**config.mk**
```make
export PLATFORM = ihp-sg13g2
export DESIGN_NAME = sat_counter
export DESIGN_NICKNAME = d
export VERILOG_FILES = /design/src/rtl/sat_counter.sv
export SDC_FILE = /design/constraint.sdc
export NUM_CORES = 1
export LEC_CHECK = 0
export BUFFER_PORTS_ARGS = -buffer_cell sg13g2_buf_4
export CORE_AREA = 25 25 88 91
export CTS_CLUSTER_DIAMETER = 50
export DETAILED_ROUTE_END_ITERATION = 12
export DIE_AREA = 0 0 113 116
export GPL_TIMING_DRIVEN = 0
export HOLD_SLACK_MARGIN = 0.1
export PLACE_DENSITY = 0.39
export SETUP_SLACK_MARGIN = 0.2
export SYNTH_ARGS = -nofsm -noshare
export SYNTH_HDL_FRONTEND = slang
export SYNTH_SLANG_ARGS = --single-unit
```
**constraint.sdc**
```tcl
create_clock -name clk -period 1.3 [get_ports clk]
set_input_delay 0.195 -clock clk [delete_from_list [all_inputs] [get_ports clk]]
set_output_delay 0.195 -clock clk [all_outputs]
set_load 0.005 [all_outputs]
```
**src/rtl/sat_counter.sv**
```systemverilog
// sat_counter: saturating up-counter with synchronous clear and increment enable
module sat_counter #(
    parameter int ERR_W = 8
) (
    input  logic             clk,
    input  logic             clr,
    input  logic             inc,
    output logic [ERR_W-1:0] cnt
);

    // Clear wins; otherwise count up and hold once all-ones is reached.
    always_ff @(posedge clk) begin
        if (clr)
            cnt <= '0;
        else if (inc && cnt != '1)
            cnt <= cnt + 1'b1;
    end

endmodule

```
# Word-level counts from Yosys, hierarchy flattened
# Cells that the tools add are included.
[totals]
register_bits = 8
latchBits = 0
ramBits = 0
rom_bits = 0
input_bits = 3
elab_cells = 4
memories = 0
[op_classes]
addsub = 1
n_mul = 0
n_div = 0
magnitude_cmp = 0
eq_ne = 1
shifts = 0
mux = 0
bitwise_logic = 0
n_reduce_logical = 1
[op_table]
columns = ["operator", "count"]
rows = [
  ["8-bit by 1-bit adder with 8-bit output, second input constant", 1],
  ["8-bit != test, second input constant", 1],
  ["1-bit logical AND", 1],
]

# Logic depth before layout (Yosys ltp)
# Gate-level depths: netlist of the first run.
[depth]
depth_word = 2
mapped_depth = 4

# Least setup slack after synthesis of the first run
# No wires, ideal clock.
[synth_path]
path_type = "reg-to-reg"
startpoint = "register cnt[2]"
endpoint = "register cnt[6]"
arrival_ps = 665
slack_ps = 517
path_stages_with_launch = 5
path_buffers = 1
period_less_slack_ps = 783
cell_sequence = "dfrbpq_1 and3_1 buf_8 nand3_1 mux2_1"
[synth_between]
elab_chain_len = 2
elab_cells_between_ends = 3
[synth_lines]
columns = ["element", "line_no", "text"]
rows = [
  ["from (decl)", "8", "output logic [ERR_W-1:0] cnt"],
  ["from (signal assigned)", "16", "cnt <= cnt + 1'b1;"],
  ["branches (longest 2 deep; another with 8-bit by 1-bit adder with 8-bit output)", "n/a", ""],
]
# Several ways; the timed one is not identified.
# A chain may end at the register's enable or synchronous reset.

# Final worst setup path of the first run
[layout_path]
startpoint = "register cnt[1]"
endpoint = "register cnt[4]"
# The elaborated chain is that of the path after synthesis.

==> flow_summary.ini, run 1 <==
[status]
status = finished, final reports clean

[global_route]
grt_max_degree = 9
gr-total-overflow = 0
grt_pass1_wl_um = 2380
grt_pass1_vias = 390
grt_use_total = 0.0182
antenna_found_initial = 0

[power_and_ir_drop]
power_density_mw_per_mm2 = 465
p_leak_uw = 0.191
ir_drop_uv = 2330

[sta]
drv_slew = 0
drv_fanout = 0
max_freq_mhz = 1160
layout_min_cycle_time_ps = 863
period_share = 0.664
slew_headroom = 0.948
grt_setup_unrepaired = no
finalSetupViolations = 0
tightest_slew_ps = 129
finalHoldViolCount = 0
fin_tns_setup_ps = 0
fin_skew_ps = 3.63

[layout]
largest_register_ff_count = 8
nFillCells = 285
nets = 69
final_cell_count_no_fill = 64
regMostFlops = cnt
largestRegisters = cnt x8
final_util = 0.248
antenna_cells = 0
drive_gt1_frac = 0.234
area_growth_pct = 29.0

[clocking]
clock_latency_ps = 150
cts.sinks = 8
cts_setup_buffers = 0
postCtsHoldBufs = 0
cts_resized = 0
clk_pin_slew_ps = 50
cts_buffers = 3
cts_tree = built
ctsHtreeMaxLevel = 1
clock_tree.buffer_depth = 2
cts_root_buf = buf_2

[routing]
routed_via_density = 5.86
wire_per_inst_um = 24.0
vias = 375
drt_iter0_markers = 12
drc = 0
final_antenna_net_count = 0
wl_um = 1540
dr.pass1.iters = 4

[logic_synthesis]
ys_ff_latch = 8
synth_area_leaders = dfrbpq_1 (51%), a21oi_1 (8.3%), buf_8 (6.1%)
yosysTopAreaCellShare = 0.509
postSynthAreaPerCell_um2 = 17.5
yosysTopAreaCell = dfrbpq_1
synth_seq_area_share = 0.509
synth_area_um2 = 769
synthCells = 44
ys_types = 17
yosysWarnings = 1

[floorplan]
core_area_mm2 = 0.00401
die_area_mm2 = 0.0131
n_tap_cell = 0
ios = 11
die_width_um = 113
placementRows = 17
die_h_um = 116
start_util = 0.192

[placement]
port-buffer-count = 10
place_hpwl_um = 1140
dp_cells = 61
routabilityCongestion = 0.475

[setup_path]
reg2reg_from = cnt[1]$_SDFFE_PP0P_
r2r_slack_ps = 440
endpoint_kind = flop
r2r_end = cnt[4]$_SDFFE_PP0P_
arrival_ps = 870
r2r_cells = 4
startpoint_type = flop
required_ps = 1310
worstSetupPathType = flop to flop
crit_fanout = 8

[hold_path]
hold_path_depth = 2
min-delay-start = clr
worstHoldPathType = primary input to flop
min_to = cnt[7]$_SDFFE_PP0P_

[run]
maxCapViolCount = 0
-- area by class of cell --
| cell class | count | area (µm²) | share of cell area |
|---|---|---|---|
| Timing Repair Buffer | 10 | 145 | 0.146 |
| Inverter | 3 | 16.3 | 0.0165 |
| Tie cell | 8 | 58.1 | 0.0585 |
| Buffer | 2 | 47.2 | 0.0475 |
| Clock buffer | 3 | 27.2 | 0.0274 |
| Multi-Input combinational cell | 30 | 307 | 0.309 |
| Sequential cell | 8 | 392 | 0.395 |
-- Yosys cell counts (all sizes together) --
| master | instances |
|---|---|
| dfrbpq | 8 |
| a21oi | 7 |
| nand3 | 4 |
| and3 | 3 |
| inv | 3 |
| nor3 | 3 |
| and4 | 2 |
| buf | 2 |
| nand4 | 2 |
| nor2 | 2 |
| o21ai | 2 |
| a221oi | 1 |
| and2 | 1 |
| mux2 | 1 |
| nand2 | 1 |
| nor2b | 1 |
| tiehi | 1 |
-- worst max path at each step --
stage	depth (start not counted)	slack, ps	to	from
global placement	5	430	cnt[4]$_SDFFE_PP0P_	inc
detailed placement	5	420	cnt[4]$_SDFFE_PP0P_	inc
floorplan	4	520	cnt[6]$_SDFFE_PP0P_	cnt[2]$_SDFFE_PP0P_
finish	4	440	cnt[4]$_SDFFE_PP0P_	cnt[1]$_SDFFE_PP0P_
CTS	4	430	cnt[4]$_SDFFE_PP0P_	cnt[1]$_SDFFE_PP0P_
global route	4	350	cnt[4]$_SDFFE_PP0P_	cnt[1]$_SDFFE_PP0P_
-- per-stage QoR --
| stage | area (µm²) | hold WS, ps | setup WS, ps | power, µW |
|---|---|---|---|---|
| detailed placement | 965 | 326 | 421 | 367 |
| floorplan | 820 | 248 | 517 | 353 |
| CTS | 992 | 194 | 427 | 468 |
| global placement | 965 | 328 | 426 | 367 |
| global route | 992 | 183 | 353 | 484 |
| finish | 992 | 200 | 437 | 461 |
-- power by group --
group,internal (µW),switching (µW)
registers,337,3.83
logic,10.4,10.7
clock network,45.7,53.5
-- per-layer routing --
layer	vias up	GRT usage	wire, µm
Metal1	199	-	-
Metal4	0	0	2
Metal2	174	0.0408	755
Metal3	2	0.0325	780
Metal5	-	0	0
-- critical path, cell delays in order (launching register included) --
cell      delay, ps
dfrbpq_1        240
and3_1          160
buf_8            90
nand3_1          80
a221oi_1        160
-- layout by cell type, fill, tap and decap left out, types with 2 or more instances in the layout --
master    count
a21oi_1       7
buf_2         3
inv_1         3
nand3_1       4
tiehi         8
and3_1        3
o21ai_1       2
buf_8         2
nor2_1        2
buf_4        10
nand4_1       2
nor3_1        3
dfrbpq_1      8
and4_1        2
-- cells by family after synthesis --
logic type	after synthesis	share of synthesized area
AND/OR/NAND/NOR	19	0.250
AO/OA/AOI/OAI	10	0.125
flip-flops	8	0.509
buffers and inverters	5	0.0825
multiplexers	1	0.0236
other	1	0.00943
No activity file was read; power rests on OpenSTA's default activity.
==> inputs of run 2 (changes only) <==
--- a/config.mk
+++ b/config.mk
@@ -5,6 +5,7 @@
 export SDC_FILE = /design/constraint.sdc
 export NUM_CORES = 1
 export LEC_CHECK = 0
+export ABC_AREA = 1
 export BUFFER_PORTS_ARGS = -buffer_cell sg13g2_buf_4
 export CORE_AREA = 25 25 88 91
 export CTS_CLUSTER_DIAMETER = 50
@@ -12,7 +13,7 @@
 export DIE_AREA = 0 0 113 116
 export GPL_TIMING_DRIVEN = 0
 export HOLD_SLACK_MARGIN = 0.1
-export PLACE_DENSITY = 0.39
+export PLACE_DENSITY = 0.4
 export SETUP_SLACK_MARGIN = 0.2
 export SYNTH_ARGS = -nofsm -noshare
 export SYNTH_HDL_FRONTEND = slang
==> constraint.sdc (replaced) <==
create_clock -name clk -period 0.9 [get_ports clk]
set_input_delay 0.135 -clock clk [delete_from_list [all_inputs] [get_ports clk]]
set_output_delay 0.135 -clock clk [all_outputs]
set_load 0.005 [all_outputs]
==> run 2 against run 1 <==
The run now ends with negative setup slack unresolved. Non-clock buffer count rose by 12. Highest routed layer is now Metal3. Area after synthesis rose by 2.6%. Wire length rose by 12%. Count of clock-buffer cells in the layout rose by 1. Critical endpoint is now cnt[1]$_SDFFE_PP0P_. Clock skew fell by 1.4 ps. Via count rose by 9.1%. Fmax fell by 9.8%. Critical path type unchanged. Sequential share of layout area fell by 6.3 points. Largest power group unchanged. Clock power rose by 64%. Final cell count rose by 39%. Final area rose by 22%.
==> flow_summary.ini, run 2 <==
[status]
status = finished with violations
violations = negative setup slack

[setup_path]
max_stage_delay_ps = 220
arrival_ps = 1000
endpoint_kind = flop
crit_slowest_cell = dfrbpq_2
required_ps = 940
startpoint_type = flop
path_cells = nand2_2, nor3_2, nand4_1, nand2_2, nand2_1, nand2_1, nor2_1
worstSetupPathType = flop to flop
crit_fanout = 7

[floorplan]
core_area_mm2 = 0.00401
start_util = 0.197
n_tap_cell = 0
die_width_um = 113
die_area_mm2 = 0.0131
placementRows = 17
ios = 11
die_h_um = 116

[placement]
place_area_um2 = 1000
dp_cells = 71
port-buffer-count = 10
place_hpwl_um = 1210
post-place-ws_ps = -224
routabilityCongestion = 0.487

[routing]
vias = 409
route.metal3.wl_um = 808
wire_per_inst_um = 19.4
drc = 0
dr.pass1.iters = 2
top_layer = Metal3
metal2_length_um = 918
wl_um = 1730
metal4WireLength_um = 0
routed_via_density = 4.60
final_antenna_net_count = 0
drt_iter0_markers = 19

[clocking]
clock_tree.buffer_depth = 2
cts_root_buf = buf_2
cts_buffers = 3
clk_pin_slew_ps = 50
cts.sinks = 8
clock_latency_ps = 160
cts_tree = built
ctsHtreeMaxLevel = 1

[logic_synthesis]
ys_ff_latch = 8
synth_seq_area_share = 0.497
postSynthAreaPerCell_um2 = 14.6
synth_common_cells = nand2_1 (10), dfrbpq_1 (8), inv_1 (8)
yosysTopAreaCell = dfrbpq_1
yosys.area_share.simple = 0.292
synth_compound_area_frac = 0.0920
synth_area_um2 = 789
synth_top_flop_cell = dfrbpq_1
synth_mux_area_frac = 0
synthCells = 54
synth_comb_area_leader = simple AND/OR/NAND/NOR gates
synth_most_common_cell = nand2_1
yosysTopAreaCellShare = 0.497
yosysWarnings = 1
ys_types = 14
synth-xor-area-share = 0.0552
synth_area_leaders = dfrbpq_1 (50%), nand2_1 (9.2%), a21oi_1 (8.0%)

[layout]
antenna_cells = 0
ff_latch_area_um2 = 401
stdcell_area_mm2 = 0.00121
largestRegisters = cnt x8
regMostFlops = cnt
multi_input_area_um2 = 383
area_growth_pct = 53.1
drive_gt1_frac = 0.393
largest_register_ff_count = 8
nets = 93
final_common_cell = buf_1
nFillCells = 288
final_cell_count_no_fill = 89
final_cell_mix = buf_1 (11), tiehi (8), buf_4 (8)

[sta]
max_freq_mhz = 1050
fin_tns_setup_ps = -309
slew_headroom = 0.930
finalHoldViolCount = 0
layout_min_cycle_time_ps = 956
fin_skew_ps = 2.27
drv_fanout = 0
drv_slew = 0
worst_slack_ps = -56.4
tightest_slew_ps = 176
period_share = 1.06
finalSetupViolations = 6
grt_setup_unrepaired = yes

[global_route]
grt_max_degree = 8
antenna_found_initial = 0
grt_pass1_wl_um = 2700
gr-total-overflow = 0
grt_use_total = 0.0197
grt_pass1_vias = 422

[hold_path]
worstHoldPathType = primary input to flop

[power_and_ir_drop]
p_leak_uw = 0.178
total_power_uw = 716
ir_drop_uv = 2680
power_density_mw_per_mm2 = 593

[run]
maxCapViolCount = 0
[run 2: cell count changes after synthesis, moves of 3 or more]
cell     delta
xnor2_1     +3
inv_1       +5
and3_1      -3
nand2_1     +9
[run 2: per-stage QoR]
stage | utilization | hold WS [ps]
floorplan | - | 188
global placement | 0.249 | 303
detailed placement | 0.249 | 304
CTS | 0.280 | 130
global route | 0.301 | 116
finish | 0.301 | 126
[run 2: path summary, 6_finish.rpt]
path / endpoint / cells past startpoint / slack [ps] / start
hold / removal: cnt[3]$_SDFFE_PP0P_ / 2 / 130 / clr
setup / recovery: cnt[1]$_SDFFE_PP0P_ / 7 / -60 / cnt[1]$_SDFFE_PP0P_
hold reg to reg: cnt[5]$_SDFFE_PP0P_ / 2 / 320 / cnt[5]$_SDFFE_PP0P_
setup reg to reg: cnt[1]$_SDFFE_PP0P_ / 7 / -60 / cnt[1]$_SDFFE_PP0P_
[run 2: what timing repair did]
item | in CTS | in global routing
hold buffers | 0 | 0
pin swaps | 5 | 9
hold endpoints to repair | 0 | 0
gates resized for setup | 5 | 11
setup endpoints to repair | 8 | 11
setup buffers | 10 | 4
[run 2: where the power goes]
| part | internal [µW] | switching, µW |
|---|---|---|
| combinational | 30.3 | 28.1 |
| clock | 78.5 | 84.1 |
| sequential | 490 | 5.11 |
[run 2: final cells by class]
cell class              instances  area share
inverters                       8      0.0375
multi-input cells              37       0.317
tie cells                       8      0.0480
clock buffers                   4      0.0285
repair buffers                 24       0.237
flip-flops and latches          8       0.332
[run 2: logic make-up after synthesis]
group,Yosys count
simple gates,26
buf+inv,8
xor+xnor,3
other cells,1
flops,8
compound gates,8
[run 2: worst max-delay path, delay by kind of cell (launching register included)]
family	cells	cell delay (ps)
AND/OR/NAND/NOR	7	630
flip-flops	1	220
[run 2: layer usage]
metal	GRT usage	up-vias
Metal5	0	-
Metal4	0	0
Metal3	0.0364	0
Metal2	0.0429	168
Metal1	-	241
==> inputs of run 3 (changes only) <==
--- a/config.mk
+++ b/config.mk
@@ -5,15 +5,15 @@
 export SDC_FILE = /design/constraint.sdc
 export NUM_CORES = 1
 export LEC_CHECK = 0
-export ABC_AREA = 1
 export BUFFER_PORTS_ARGS = -buffer_cell sg13g2_buf_4
+export CAP_MARGIN = 10
 export CORE_AREA = 25 25 88 91
 export CTS_CLUSTER_DIAMETER = 50
 export DETAILED_ROUTE_END_ITERATION = 12
 export DIE_AREA = 0 0 113 116
 export GPL_TIMING_DRIVEN = 0
 export HOLD_SLACK_MARGIN = 0.1
-export PLACE_DENSITY = 0.4
+export PLACE_DENSITY = 0.39
 export SETUP_SLACK_MARGIN = 0.2
 export SYNTH_ARGS = -nofsm -noshare
 export SYNTH_HDL_FRONTEND = slang
==> run 3 against run 2 <==
The flow now finishes without violations. Count of clock-buffer cells in the layout down 1. Sequential share of layout area increased by 3.1 points. Non-clock buffer count is the same. Via count is 8.3% lower. Hold slack better by 19 ps. Critical endpoint is now cnt[6]$_SDFFE_PP0P_. Largest cell class unchanged.
==> flow_summary.ini, run 3 (synthesis results as in run 1) <==
[status]
status = finished, final reports clean

[hold_path]
worstHoldPathType = primary input to flop
hold_path_depth = 2

[global_route]
antenna_found_initial = 0
grt_pass1_wl_um = 2690
grt_pass1_vias = 418
grt_max_degree = 9
gr-total-overflow = 0
grt_use_total = 0.0197

[routing]
dr.pass1.iters = 2
drt_iter0_markers = 24
final_antenna_net_count = 0
vias = 375
wl_um = 1590
routed_via_density = 4.93
drc = 0
wire_per_inst_um = 21.0

[sta]
finalSetupViolations = 0
period_share = 0.855
drv_slew = 0
drv_fanout = 0
slew_headroom = 0.950
fin_skew_ps = 4.51
layout_min_cycle_time_ps = 770
finalHoldViolCount = 0
tightest_slew_ps = 125
fin_tns_setup_ps = 0
grt_setup_unrepaired = yes
worst_slack_ps = 130
max_freq_mhz = 1300

[clocking]
ctsHtreeMaxLevel = 1
clock_latency_ps = 150
cts_root_buf = buf_2
cts_buffers = 3
clock_tree.buffer_depth = 2
postCtsHoldBufs = 0
cts_tree = built
clk_pin_slew_ps = 40
cts.sinks = 8

[setup_path]
crit_fanout = 8
endpoint_kind = flop
r2r_cells = 4
required_ps = 930
startpoint_type = flop
worstSetupPathType = flop to flop
arrival_ps = 800

[floorplan]
ios = 11
start_util = 0.192
n_tap_cell = 0
die_width_um = 113
die_h_um = 116
core_area_mm2 = 0.00401
die_area_mm2 = 0.0131
placementRows = 17

[layout]
final_common_cell = buf_4
largest_register_ff_count = 8
nets = 81
regMostFlops = cnt
multi_input_area_um2 = 325
final_cell_mix = buf_4 (10), dfrbpq_2 (8), tiehi (8), buf_1 (8), buf_2 (7)
nFillCells = 279
antenna_cells = 0
drive_gt1_frac = 0.408
area_growth_pct = 45.5
final_util = 0.279
largestRegisters = cnt x8
ff_latch_area_um2 = 406

[placement]
port-buffer-count = 10
place_hpwl_um = 1140
routabilityCongestion = 0.484
post-place-ws_ps = 91.2

[run]
maxCapViolCount = 0

[power_and_ir_drop]
power_density_mw_per_mm2 = 599
ir_drop_uv = 4900
p_leak_uw = 0.186
==> run 3: critical path, stage by stage, from the launching register on <==
cell,delay (ps)
dfrbpq_2,190
and3_1,140
buf_8,90
nand3_1,90
mux2_1,150
==> run 3: per-stage QoR <==
step | total power, µW | hold WS, ps | area (µm²) | cells
floorplan | 512 | 188 | 827 | 51
global placement | 532 | 306 | 973 | 61
detailed placement | 532 | 306 | 973 | 61
CTS | 674 | 142 | 1050 | 70
global route | 706 | 132 | 1120 | 76
finish | 670 | 146 | 1120 | 76
==> run 3: per-layer routing <==
layer | track usage | routed length (µm) | share of wire
Metal2 | 0.0471 | 883 | 0.55
Metal3 | 0.0330 | 711 | 0.45
Metal4 | 0 | 0 | 0
Metal5 | 0 | 0 | 0
==> run 3: repair_timing <==
| action | 4_1_cts | 5_1_grt |
|---|---|---|
| gates resized for setup | 3 | 9 |
| setup buffers | 6 | 6 |
| pin swaps | 6 | 5 |
| setup endpoints to repair | 8 | 13 |
==> run 3: worst paths after layout <==
kind                                          start                   to  slack (ps)
worst max-delay path            cnt[0]$_SDFFE_PP0P_  cnt[6]$_SDFFE_PP0P_         130
worst max register to register  cnt[0]$_SDFFE_PP0P_  cnt[6]$_SDFFE_PP0P_         130
worst min register to register  cnt[7]$_SDFFE_PP0P_  cnt[7]$_SDFFE_PP0P_         350
worst min-delay path                            clr  cnt[1]$_SDFFE_PP0P_         150
==> run 3: report_power, final <==
part | switching (µW) | internal [µW] | total [µW]
registers | 1.84 | 490 | 492
clock network | 72.0 | 65.8 | 138
logic | 20.9 | 19.3 | 40.2
==> run 3: area by class of cell <==
class | count | share of cell area
Sequential cell | 8 | 0.363
Multi-Input combinational cell | 30 | 0.290
Timing Repair Buffer | 22 | 0.214
Tie cell | 8 | 0.0519
Buffer | 2 | 0.0421
Clock buffer | 3 | 0.0243
Inverter | 3 | 0.0146
